===== config.mk =====
export PLATFORM = asap7
export DESIGN_NAME = mem_dump_reader_flat
export DESIGN_NICKNAME = d
export VERILOG_FILES = /design/src/rtl/mem_dump_reader_pkg.sv /design/src/rtl/mem_dump_reader_if.sv /design/src/rtl/mem_dump_reader.sv /design/src/flat_wrapper.sv
export SDC_FILE = /design/constraint.sdc
export NUM_CORES = 1
export LEC_CHECK = 0
export BUFFER_PORTS_ARGS = -buffer_cell BUFx2_ASAP7_75t_R
export CORE_AREA = 1 1 12.9 17.8
export CORNER = WC
export DETAILED_ROUTE_END_ITERATION = 7
export DIE_AREA = 0 0 13.9 18.8
export HOLD_SLACK_MARGIN = 10.0
export PLACE_DENSITY = 0.73
export SLEW_MARGIN = 10
export SYNTH_ARGS = -nofsm -noshare
export SYNTH_HDL_FRONTEND = slang
export SYNTH_SLANG_ARGS = --single-unit

===== constraint.sdc =====
# times in ps, capacitances in fF
create_clock -name clk -period 700 [get_ports clk]
set_input_delay 35 -clock clk [delete_from_list [all_inputs] [get_ports clk]]
set_output_delay 35 -clock clk [all_outputs]
set_load 1 [all_outputs]

===== src/rtl/mem_dump_reader_pkg.sv =====
// mem_dump_reader_pkg: FSM encodings and the word stride shared by the dump reader
package mem_dump_reader_pkg;
   localparam logic [1:0] DUMP_IDLE  = 2'd0;
   localparam logic [1:0] DUMP_FETCH = 2'd1;
   localparam logic [1:0] DUMP_SEND  = 2'd2;
   localparam logic [1:0] DUMP_DONE  = 2'd3;
   localparam int WORD_STRIDE = 4;
endpackage


===== src/rtl/mem_dump_reader_if.sv =====
// mem_dump_reader_if: valid/ready word stream from the dump reader toward a host
interface mem_dump_reader_if #(parameter int DATA_WIDTH = 32);
   logic                  valid;
   logic                  ready;
   logic                  last;
   logic [DATA_WIDTH-1:0] data;
   modport master(output valid, data, last, input ready);
   modport slave(input valid, data, last, output ready);
endinterface


===== src/rtl/mem_dump_reader.sv =====
// mem_dump_reader: walks a word range of the data BRAM debug port, streams each word and sums them
module mem_dump_reader
   import mem_dump_reader_pkg::*;
#(
   parameter int ADDR_WIDTH = 10,
   parameter int DATA_WIDTH = 32,
   parameter int CNT_WIDTH  = 9
) (
   input  logic                  clk,
   input  logic                  rst,
   input  logic                  start,
   input  logic [ADDR_WIDTH-1:0] base_addr,
   input  logic [CNT_WIDTH-1:0]  word_count,
   output logic [ADDR_WIDTH-1:0] debug_addr,
   input  logic [DATA_WIDTH-1:0] debug_data,
   mem_dump_reader_if.master     m,
   output logic                  busy,
   output logic                  done,
   output logic [DATA_WIDTH-1:0] checksum
);
   logic [1:0]            state;
   logic [ADDR_WIDTH-1:0] addr;
   logic [CNT_WIDTH-1:0]  remaining;

   // the address register drives the debug port directly, so it is registered on FETCH entry
   assign debug_addr = addr;
   assign busy       = state != DUMP_IDLE;
   assign done       = state == DUMP_DONE;

   always_ff @(posedge clk or negedge rst) begin
      if (!rst) begin
         state     <= DUMP_IDLE;
         addr      <= '0;
         remaining <= '0;
         m.valid   <= 1'b0;
         m.data    <= '0;
         m.last    <= 1'b0;
         checksum  <= '0;
      end else begin
         case (state)
            DUMP_IDLE: if (start) begin
               checksum <= '0;
               if (word_count != '0) begin
                  addr      <= {base_addr[ADDR_WIDTH-1:2], 2'b00};
                  remaining <= word_count;
               end
               state <= (word_count == '0) ? DUMP_DONE : DUMP_FETCH;
            end
            DUMP_FETCH: begin
               m.data  <= debug_data;
               m.valid <= 1'b1;
               m.last  <= remaining == CNT_WIDTH'(1);
               state   <= DUMP_SEND;
            end
            DUMP_SEND: if (m.valid && m.ready) begin
               checksum <= checksum + m.data;
               m.valid  <= 1'b0;
               if (remaining == CNT_WIDTH'(1)) begin
                  m.last <= 1'b0;
                  state  <= DUMP_DONE;
               end else begin
                  addr      <= addr + ADDR_WIDTH'(WORD_STRIDE);
                  remaining <= remaining - CNT_WIDTH'(1);
                  state     <= DUMP_FETCH;
               end
            end
            default: state <= DUMP_IDLE;
         endcase
      end
   end
endmodule


===== src/flat_wrapper.sv =====
// flat-port wrapper written by rule: the top's interface ports become plain ports
module mem_dump_reader_flat import mem_dump_reader_pkg::*;
#(
   parameter int ADDR_WIDTH = 10,
   parameter int DATA_WIDTH = 32,
   parameter int CNT_WIDTH  = 9
)
  (clk, rst, start, base_addr, word_count, debug_addr, debug_data, busy, done, checksum, m_valid, m_data, m_last, m_ready);
  mem_dump_reader_if #(.DATA_WIDTH(DATA_WIDTH)) m_i ();
  input  logic clk;
  input  logic rst;
  input  logic start;
  input  logic [ADDR_WIDTH-1:0] base_addr;
  input  logic [CNT_WIDTH-1:0] word_count;
  output logic [ADDR_WIDTH-1:0] debug_addr;
  input  logic [DATA_WIDTH-1:0] debug_data;
  output logic busy;
  output logic done;
  output logic [DATA_WIDTH-1:0] checksum;
  output wire logic [$bits(m_i.valid)-1:0] m_valid;
  output wire logic [$bits(m_i.data)-1:0] m_data;
  output wire logic [$bits(m_i.last)-1:0] m_last;
  input wire logic [$bits(m_i.ready)-1:0] m_ready;
  assign m_valid = m_i.valid;
  assign m_data = m_i.data;
  assign m_last = m_i.last;
  assign m_i.ready = m_ready;
  mem_dump_reader #(.ADDR_WIDTH(ADDR_WIDTH), .DATA_WIDTH(DATA_WIDTH), .CNT_WIDTH(CNT_WIDTH)) u_core (.clk(clk), .rst(rst), .start(start), .base_addr(base_addr), .word_count(word_count), .debug_addr(debug_addr), .debug_data(debug_data), .m(m_i), .busy(busy), .done(done), .checksum(checksum));
endmodule

==> impl_metrics.sql, run 1 <==
INSERT INTO impl_metrics (metric_group, metric, value, unit) VALUES
('logic_synthesis', 'post_synth_inst_count', '748', ''),
('sta', 'slew-limit-headroom', '19.4', '%'),
('sta', 'setup_repair_after_global_routing_missed_its_margin', 'false', ''),
('sta', 'final.setup.tns', '0', 'ps'),
('cells_and_area', 'multi_input_area', '57.3', 'sq um'),
('power', 'p_leak', '1.26', 'uW'),
('min_path', 'holdPathStages', '5', ''),
('power', 'clock_power_share', '6.8', '%'),
('power', 'combPwrFrac', '64.4', '%'),
('worst_setup_path', 'timing.rr.end', 'u_core.checksum[18]', ''),
('drt', 'dr.pass1.iters', '4', ''),
('sta', 'finalHoldViolations', '0', ''),
('sta', 'finalSetupViolations', '0', ''),
('worst_setup_path', 'critical_path.startpoint_type', 'flop', ''),
('clocking', 'clock_latency', '99', 'ps'),
('drt', 'wl_per_cell', '1.81', 'um'),
('clocking', 'cts_sink_count', '85', ''),
('clocking', 'clock_pin_slew_on_the_worst_setup_and_hold_paths', '43', 'ps'),
('place', 'hpwl', '1550', 'um'),
('drt', 'detailedRoute.firstIterationViolations', '118', ''),
('place', 'place.port_buffers', '128', ''),
('logic_synthesis', 'synth.yosys.seq_area_share', '33.2', '%'),
('logic_synthesis', 'netlist_top_cells_area', 'DFFASRHQNx1_ASAP7_75t_R (33%), AO21x1_ASAP7_75t_R (9.0%), XNOR2x2_ASAP7_75t_R (5.3%)', ''),
('place', 'globalplace.congestion', '0.552', ''),
('sta', 'worstMarginPinSlew', '258', 'ps'),
('sta', 'post-route-worst-setup-slack', '58.3', 'ps'),
('die', 'die_x_extent', '13.9', 'um'),
('cells_and_area', 'nNetsFinal', '1121', ''),
('power', 'power.density_cell_area', '7790', 'nW/um^2'),
('clocking', 'htreeDepth', '3', ''),
('grt', 'grt_max_degree', '63', ''),
('clocking', 'tritoncts.num_buffers', '9', ''),
('sta', 'fin_worst_hold_slack', '16.2', 'ps'),
('clocking', 'post_cts_hold_buffer_count', '112', ''),
('die', 'die_y', '18.8', 'um'),
('logic_synthesis', 'asyncSetResetFlopFracSynth', '100', '%'),
('power', 'p_int', '529', 'uW'),
('outcome', 'run_status', 'finished, final reports clean', ''),
('cells_and_area', 'utilization', '62.6', '%'),
('drt', 'num_vias', '7716', ''),
('worst_setup_path', 'critical_path.max_stage_delay', '115', 'ps'),
('cells_and_area', 'areaGrowthSynthToFinish', '25.7', '%'),
('cells_and_area', 'register_area', '32.2', 'sq um'),
('sta', 'post-route-min-period', '642', 'ps'),
('drt', 'vias_per_cell', '6.47', ''),
('sta', 'fmax', '1560', 'MHz'),
('worst_setup_path', 'worstPathMaxFanout', '4', ''),
('worst_setup_path', 'rr_worst_depth', '11', ''),
('grt', 'grt_use_total', '10.2', '%'),
('worst_setup_path', 'setup.worst_path.start', 'u_core.checksum[1]', ''),
('worst_setup_path', 'worst_ep_arrival_time', '716', 'ps'),
('min_path', 'hold_end', 'u_core.debug_addr[4]', ''),
('logic_synthesis', 'synth_area_per_cell', '0.130', 'sq um'),
('worst_setup_path', 'worst_r2r_startpoint', 'u_core.checksum[1]', ''),
('drt', 'remaining_drc_errors', '0', ''),
('die', 'initial_utilization', '49.8', '%'),
('cells_and_area', 'layout_common_cells', 'BUFx2_ASAP7_75t_R (261), AO21x1_ASAP7_75t_R (100), INVx1_ASAP7_75t_R (87)', ''),
('power', 'power_frac_seq', '28.8', '%'),
('logic_synthesis', 'synth_warnings', '1', ''),
('logic_synthesis', 'synth.cell_area', '96.9', 'sq um'),
('worst_setup_path', 'timing.critical_path.required', '774', 'ps'),
('clocking', 'clock_path_buffers', '2', ''),
('logic_synthesis', 'synthDominantAreaCellType', 'DFFASRHQNx1_ASAP7_75t_R', ''),
('worst_setup_path', 'rrSetupSlack', '58', 'ps'),
('drt', 'antenna_left', '0', ''),
('sta', 'fin_worst_skew', '7.56', 'ps'),
('sta', 'min_period_over_period', '91.7', '%'),
('grt', 'first_global_vias', '7474', ''),
('cells_and_area', 'insertedDiodeCount', '0', ''),
('power', 'total_power', '949', 'uW'),
('logic_synthesis', 'synth-seq-cells', '85', '');
==> power groups by stage <==
| stage | Combinational, uW | Sequential [uW] | Clock (uW) |
|---|---|---|---|
| floorplan | 518 | 245 | 0 |
| global placement | 579 | 276 | 0 |
| detailed placement | 583 | 277 | 0 |
| CTS | 610 | 274 | 65.6 |
| global route | 640 | 280 | 69.0 |
| finish | 611 | 274 | 64.5 |
==> cell type report <==
| type | count | area share [%] |
|---|---|---|
| sequential | 85 | 26.4 |
| clock buffer | 9 | 0.754 |
| tie | 87 | 3.12 |
| multi-input combinational | 529 | 47.0 |
| timing repair buffer | 263 | 15.8 |
| clock inverter | 7 | 0.658 |
| tap | 122 | 2.92 |
| inverter | 90 | 3.27 |
==> through the flow <==
stage	area, sq um	instances
finish	122	1192
global route	122	1192
CTS	121	1178
detailed placement	111	1050
global placement	111	1050
floorplan	101	833
==> flip-flops by register name, summed over array words and instances, names as in the netlist <==
| register | flops |
|---|---|
| u_core.remaining | 9 |
| u_core.debug_addr | 8 |
| u_core.checksum | 32 |
| u_core.m.valid | 1 |
| u_core.m.data | 32 |
| u_core.state | 2 |
| u_core.m.last | 1 |
==> cells in the mapped netlist, drive strengths merged (2+ instances only) <==
master / instances
AND2: 27
AND3: 34
AND4: 5
AO21: 102
AO22: 7
AO221: 4
AO32: 4
AOI21: 10
AOI22: 3
BUF: 42
DFFASRHQN: 85
INV: 90
MAJ: 26
NAND2: 40
NOR2: 50
OA21: 30
OA211: 11
OA31: 5
OAI21: 40
OAI22: 8
OR2: 34
OR3: 12
OR4: 5
OR5: 2
XNOR2: 36
XOR2: 27
==> cells by family after synthesis <==
logic type,Yosys count,synth area share [%]
flops,85,33.2
xor+xnor,63,10.5
compound gates,230,25.8
buf+inv,132,7.60
fa+ha+maj,27,3.73
simple gates,209,19.1
other cells,2,0.0902
==> metal layers <==
metal	track usage, %	vias up	wire length [um]
M1	-	3039	-
M2	19.8	4218	724
M3	23.4	373	1190
M4	2.94	86	169
M5	3.23	0	80
M6	0	0	0
M7	0	-	0
==> worst max path at each step <==
stage | to | slack, ps
floorplan | u_core.checksum[18] | 91
global placement | u_core.checksum[18] | 68
detailed placement | u_core.checksum[18] | 61
CTS | u_core.checksum[18] | 58
global route | u_core.checksum[18] | 40
finish | u_core.checksum[18] | 58
==> worst max-delay path: cells and delay by family (launching register included) <==
kind | cells | cell delay (ps)
AOI/OAI and AO/OA | 7 | 297
DFF | 1 | 115
adders and majority gates | 2 | 104
xor gates and xnor gates | 1 | 59
buffers and inverters | 1 | 40
No activity file was read; power rests on OpenSTA's default activity.
==> run 2: changes to the inputs <==
clock period = 690 ps   (was 700 ps; I/O delays follow)
==> run 2 against run 1 <==
Via count up 2.0%. Critical path depth stayed put. Clock power up 2%. Flip-flop and latch count unchanged. Worst setup slack worse by 15 ps. Register-to-register slack lost 15 ps. Total power rose by 1.6%. Core utilization increased by 0.46 points. Maximum frequency shrank 0.72%. Highest routed layer unchanged.
==> impl_metrics.sql, run 2 (synthesized netlist as in run 1, its figures left out) <==
INSERT INTO impl_metrics (metric_group, metric, value, unit) VALUES
('clocking', 'tritoncts_clock_tree', 'built', ''),
('worst_setup_path', 'critical_path.startpoint_type', 'flop', ''),
('place', 'place.port_buffers', '128', ''),
('clocking', 'htreeDepth', '3', ''),
('drt', 'num_vias', '7867', ''),
('cells_and_area', 'areaGrowthSynthToFinish', '26.6', '%'),
('power', 'p_leak', '1.28', 'uW'),
('drt', 'remaining_drc_errors', '0', ''),
('outcome', 'run_status', 'finished, final reports clean', ''),
('cells_and_area', 'reg_top3', 'u_core.checksum (32), u_core.m.data (32), u_core.remaining (9)', ''),
('worst_setup_path', 'critical_path.cell_chain', 'INVx1, FAx1, MAJx2, OA211x2, OA31x2, OAI21x1, AO21x1, AO21x1, XNOR2x2, OA211x2, AOI21x1', ''),
('sta', 'worstMarginPinSlew', '264', 'ps'),
('cells_and_area', 'postLayoutCellArea', '123', 'sq um'),
('die', 'die_y', '18.8', 'um'),
('clocking', 'cts_sink_count', '85', ''),
('drt', 'dr.pass1.iters', '4', ''),
('worst_setup_path', 'family_with_the_most_delay_on_the_worst_path', 'compound AO/OA/AOI/OAI gates', ''),
('place', 'hpwl', '1540', 'um'),
('die', 'die-area', '261', 'sq um'),
('drt', 'vias_per_cell', '6.52', ''),
('grt', 'first_global_vias', '7401', ''),
('place', 'globalplace.congestion', '0.550', ''),
('worst_setup_path', 'worst-setup-path-type', 'flop to flop', ''),
('drt', 'postRouteWirelength', '2190', 'um'),
('sta', 'setup_repair_after_global_routing_missed_its_margin', 'false', ''),
('sta', 'post-route-min-period', '646', 'ps'),
('die', 'floorplan.io_pins', '133', ''),
('worst_setup_path', 'worst_ep_arrival_time', '716', 'ps'),
('grt', 'grt_max_degree', '51', ''),
('worst_setup_path', 'critPathSlowestCell', 'DFFASRHQNx1_ASAP7_75t_R', ''),
('worst_setup_path', 'critical_path.max_stage_delay', '118', 'ps'),
('sta', 'finalSetupViolations', '0', ''),
('drt', 'wl_per_cell', '1.81', 'um'),
('die', 'die_x_extent', '13.9', 'um'),
('worst_setup_path', 'worstPathMaxFanout', '4', ''),
('sta', 'max_slew_vio_count', '0', ''),
('grt', 'grt_use_total', '10.2', '%'),
('power', 'peakVddDrop', '2.15', 'mV'),
('sta', 'slew-limit-headroom', '17.5', '%'),
('clocking', 'clock_latency', '101', 'ps'),
('cells_and_area', 'layout-drive-gt1-share', '45.8', '%'),
('clocking', 'tritoncts.num_buffers', '9', ''),
('die', 'core_area', '195', 'sq um'),
('clocking', 'clock_tree_root_driver_cell', 'BUFx4_ASAP7_75t_R', ''),
('cells_and_area', 'layout_common_cells', 'BUFx2_ASAP7_75t_R (276), AO21x1_ASAP7_75t_R (100), INVx1_ASAP7_75t_R (87)', ''),
('sta', 'fin_worst_skew', '8.76', 'ps'),
('drt', 'detailedRoute.firstIterationViolations', '167', ''),
('cells_and_area', 'fill_cells', '1112', ''),
('worst_setup_path', 'timing.critical_path.required', '760', 'ps'),
('power', 'total_power', '965', 'uW'),
('cells_and_area', 'final_common_cell', 'BUFx2_ASAP7_75t_R', ''),
('place', 'pre_cts_slack', '54.2', 'ps'),
('sta', 'post-route-worst-setup-slack', '43.6', 'ps'),
('worst_setup_path', 'worst_path_buffer_plus_inverter_count', '1', ''),
('grt', 'grt_first_pass_wirelength', '3420', 'um'),
('power', 'power.density_cell_area', '7860', 'nW/um^2'),
('clocking', 'clock_pin_slew_on_the_worst_setup_and_hold_paths', '45', 'ps'),
('grt', 'grt_remaining_overflow', '0', ''),
('sta', 'fmax', '1550', 'MHz'),
('die', 'placement_rows', '61', ''),
('cells_and_area', 'insertedDiodeCount', '0', ''),
('flow_run', 'total_of_max_cap_violations', '0', ''),
('worst_setup_path', 'timing.critical_path.to_type', 'flop', ''),
('clocking', 'clock_path_buffers', '2', ''),
('min_path', 'min_path_type', 'input pin to flop', ''),
('sta', 'finalHoldViolations', '0', ''),
('cells_and_area', 'nNetsFinal', '1136', ''),
('place', 'postPlaceCellArea', '111', 'sq um'),
('sta', 'final.setup.tns', '0', 'ps'),
('die', 'initial_utilization', '49.8', '%'),
('drt', 'antenna_left', '0', ''),
('sta', 'min_period_over_period', '93.7', '%');
==> run 2: timing repair <==
| item | CTS | global route |
|---|---|---|
| hold buffers | 115 | 25 |
| hold endpoints to repair | 112 | 25 |
| setup buffers | 0 | 0 |
==> run 2: where the power goes <==
part           internal, uW  switching [uW]
logic                   330             291
clock network          22.7            43.4
registers               185            91.7
==> run 2: path summary, 6_finish.rpt <==
path / start / end / slack (ps) / depth (start not counted)
min in group asynchronous: rst / u_core.m.data[6] / 48 / 5
max reg2reg: u_core.checksum[1] / u_core.checksum[18] / 44 / 11
min: word_count[2] / u_core.remaining[2] / 20 / 4
max: u_core.checksum[1] / u_core.checksum[18] / 44 / 11
min reg2reg: u_core.remaining[3] / u_core.remaining[3] / 90 / 1
max in group asynchronous: rst / u_core.checksum[25] / 582 / 5
==> run 2: layout make-up <==
type	instances	area, sq um	share of cell area (%)
multi-input combinational	529	57.3	46.7
clock inverter	7	0.612	0.499
inverter	90	3.98	3.24
clock buffer	9	0.919	0.748
timing repair buffer	278	20.4	16.6
tap	122	3.56	2.90
tie	87	3.81	3.10
sequential	85	32.2	26.2
==> run 2: stage by stage <==
step / hold WS [ps] / cells / util (%)
4_1_cts: 10.0 / 1182 / 62.1
6_report: 19.9 / 1207 / 63.0
3_5_place_dp: 70.9 / 1051 / 57.0
3_3_place_gp: 70.7 / 1051 / 57.0
2_1_floorplan: 6.25 / 833 / -
5_1_grt: 11.3 / 1207 / 63.0
==> run 2: tightest hold or removal path: stages <==
cell,delay [ps]
BUFx2_ASAP7_75t_R,24
BUFx2_ASAP7_75t_R,30
AO21x1_ASAP7_75t_R,30
AO21x1_ASAP7_75t_R,29
==> run 2: metal layers <==
metal | GRT usage [%] | part of all wire, % | routed length (um)
M4 | 3.13 | 8.7 | 190
M6 | 0 | 0 | 0
M3 | 23.3 | 55 | 1210
M5 | 2.90 | 3.2 | 71
M7 | 0 | 0 | 0
M2 | 20.0 | 33 | 717
==> run 3: changes to the inputs <==
PLACE_DENSITY = 0.71   (was 0.73)
==> run 3 against run 2 <==
Global-route usage grew 0.19 points. Total power up 0.93%. Die area is the same. Critical endpoint unchanged. Combinational power increased by 1%. Clock power grew 4.4%. Maximum frequency is 1.4% lower.
==> impl_metrics.sql, run 3 (synthesized netlist as in run 1, its figures left out) <==
INSERT INTO impl_metrics (metric_group, metric, value, unit) VALUES
('outcome', 'run_status', 'finished, final reports clean', ''),
('worst_setup_path', 'worst-setup-path-type', 'flop to flop', ''),
('cells_and_area', 'stdcell_count', '1199', ''),
('grt', 'grt_remaining_overflow', '0', ''),
('cells_and_area', 'areaGrowthSynthToFinish', '26.4', '%'),
('worst_setup_path', 'timing.critical_path.to_type', 'flop', ''),
('sta', 'finalHoldViolations', '0', ''),
('die', 'die_y', '18.8', 'um'),
('grt', 'grt_first_pass_wirelength', '3460', 'um'),
('grt', 'first_global_vias', '7389', ''),
('cells_and_area', 'fill_cells', '1095', ''),
('flow_run', 'total_of_max_cap_violations', '0', ''),
('drt', 'postRouteWirelength', '2240', 'um'),
('cells_and_area', 'nNetsFinal', '1128', ''),
('worst_setup_path', 'rr_worst_depth', '11', ''),
('drt', 'remaining_drc_errors', '0', ''),
('place', 'place.port_buffers', '128', ''),
('power', 'p_leak', '1.28', 'uW'),
('worst_setup_path', 'worst_ep_arrival_time', '725', 'ps'),
('place', 'globalplace.congestion', '0.555', ''),
('worst_setup_path', 'worst_r2r_startpoint', 'u_core.checksum[1]', ''),
('worst_setup_path', 'rrSetupSlack', '34', 'ps'),
('cells_and_area', 'layout-drive-gt1-share', '45.4', '%'),
('worst_setup_path', 'critical_path.max_stage_delay', '118', 'ps'),
('die', 'initial_utilization', '49.8', '%'),
('power', 'peakVddDrop', '2.37', 'mV'),
('sta', 'finalSetupViolations', '0', ''),
('cells_and_area', 'insertedDiodeCount', '0', ''),
('place', 'numPlacedInstances', '1052', ''),
('clocking', 'clock_pin_slew_on_the_worst_setup_and_hold_paths', '45', 'ps'),
('clocking', 'clock_path_buffers', '2', ''),
('drt', 'vias_per_cell', '6.49', ''),
('min_path', 'min_path_type', 'input pin to flop', ''),
('drt', 'antenna_left', '0', ''),
('clocking', 'htreeDepth', '3', ''),
('drt', 'top_layer_used', 'M5', ''),
('min_path', 'holdPathStages', '5', ''),
('drt', 'detailroute.wirelength.m4', '154', 'um'),
('worst_setup_path', 'timing.critical_path.required', '759', 'ps'),
('place', 'pre_cts_slack', '45.2', 'ps'),
('die', 'core_area', '195', 'sq um'),
('drt', 'dr.pass1.iters', '4', ''),
('clocking', 'clock_tree_root_driver_cell', 'BUFx4_ASAP7_75t_R', ''),
('min_path', 'hold_end', 'u_core.debug_addr[5]', ''),
('sta', 'post-route-worst-setup-slack', '34.2', 'ps'),
('sta', 'worstMarginPinSlew', '255', 'ps'),
('grt', 'grt_max_degree', '50', ''),
('worst_setup_path', 'timing.rr.end', 'u_core.checksum[18]', ''),
('die', 'die-area', '261', 'sq um'),
('sta', 'setup_repair_after_global_routing_missed_its_margin', 'false', ''),
('sta', 'min_period_over_period', '95.0', '%'),
('die', 'die_x_extent', '13.9', 'um'),
('cells_and_area', 'layout_common_cells', 'BUFx2_ASAP7_75t_R (266), AO21x1_ASAP7_75t_R (100), INVx1_ASAP7_75t_R (87)', ''),
('worst_setup_path', 'worstPathMaxFanout', '4', ''),
('worst_setup_path', 'critical_path.cell_chain', 'INVx1, FAx1, MAJx2, OA211x2, OA31x2, OAI21x1, AO21x1, AO21x1, XNOR2x2, OA211x2, AOI21x1', ''),
('clocking', 'clock_latency', '100', 'ps'),
('cells_and_area', 'final_common_cell', 'BUFx2_ASAP7_75t_R', ''),
('cells_and_area', 'reg_top3', 'u_core.checksum (32), u_core.m.data (32), u_core.remaining (9)', ''),
('die', 'placement_rows', '61', ''),
('drt', 'num_vias', '7777', ''),
('grt', 'grt_use_total', '10.4', '%'),
('worst_setup_path', 'critical_path.startpoint_type', 'flop', ''),
('sta', 'max_slew_vio_count', '0', ''),
('clocking', 'tritoncts_clock_tree', 'built', ''),
('drt', 'post_route_m2_wirelength', '727', 'um'),
('sta', 'slew-limit-headroom', '20.3', '%'),
('drt', 'wl_m3', '1270', 'um'),
('min_path', 'hp-start', 'base_addr[5]', ''),
('sta', 'fin_worst_skew', '7.91', 'ps'),
('sta', 'post-route-min-period', '656', 'ps'),
('worst_setup_path', 'critPathSlowestCell', 'DFFASRHQNx1_ASAP7_75t_R', ''),
('sta', 'final.setup.tns', '0', 'ps'),
('drt', 'detailedRoute.firstIterationViolations', '176', ''),
('power', 'power.density_cell_area', '7950', 'nW/um^2'),
('die', 'floorplan.io_pins', '133', ''),
('cells_and_area', 'utilization', '62.9', '%'),
('place', 'hpwl', '1610', 'um'),
('clocking', 'tritoncts.num_buffers', '9', ''),
('clocking', 'cts_sink_count', '85', ''),
('drt', 'wl_per_cell', '1.87', 'um'),
('sta', 'fmax', '1520', 'MHz');
==> run 3: cell count changes in the layout (fill, tap and decap cells not counted), sizes merged <==
cell and change:
CKINVDC +1, INV -1, BUF -8
==> run 3: repair_timing <==
action | 4_1_cts | 5_1_grt
setup buffers | 0 | 0
hold buffers | 119 | 12
endpoints found under the hold margin | 100 | 12
==> run 3: final cells by class <==
class | instances | area, sq um | share of cell area (%)
clock buffer | 9 | 0.919 | 0.750
tie | 87 | 3.81 | 3.11
tap | 122 | 3.56 | 2.90
sequential | 85 | 32.2 | 26.3
timing repair buffer | 270 | 19.8 | 16.2
multi-input combinational | 529 | 57.3 | 46.7
inverter | 90 | 3.98 | 3.25
clock inverter | 7 | 0.919 | 0.750
==> run 3: critical path: cells and delay by family, from the launching register on <==
kind,cells,cell delay [ps]
xor+xnor,1,59
fa+ha+maj,2,104
compound gates,7,299
buf+inv,1,43
flops,1,118
==> run 3: metal layers <==
layer  vias up  global-route usage [%]
M2        4271                    19.9
M7           -                       0
M1        3055                       -
M4          88                    2.50
M6           0                       0
M5           0                    2.80
M3         363                    24.8
==> run 3: worst max path at each step <==
| stage | startpoint | endpoint | depth (start not counted) |
|---|---|---|---|
| finish | u_core.checksum[1] | u_core.checksum[18] | 11 |
| global route | u_core.checksum[1] | u_core.checksum[18] | 11 |
| CTS | u_core.checksum[1] | u_core.checksum[18] | 11 |
| detailed placement | u_core.checksum[1] | u_core.checksum[18] | 11 |
| global placement | u_core.checksum[1] | u_core.checksum[18] | 11 |
| floorplan | u_core.checksum[1] | u_core.checksum[18] | 11 |
==> run 3: stage by stage <==
| step | hold slack [ps] | cell area [sq um] | power (uW) |
|---|---|---|---|
| CTS | 10.1 | 122 | 974 |
| detailed placement | 70.9 | 111 | 876 |
| floorplan | 6.25 | 101 | 774 |
| global placement | 70.7 | 111 | 872 |
| global route | 10.5 | 123 | 1010 |
| finish | 14.9 | 123 | 974 |
==> run 3: report_power, final <==
part / switching, uW / leakage (uW) / internal [uW]
clock network: 45.4 / 0.0268 / 23.6
registers: 91.8 / 0.188 / 185
logic: 294 / 1.06 / 333
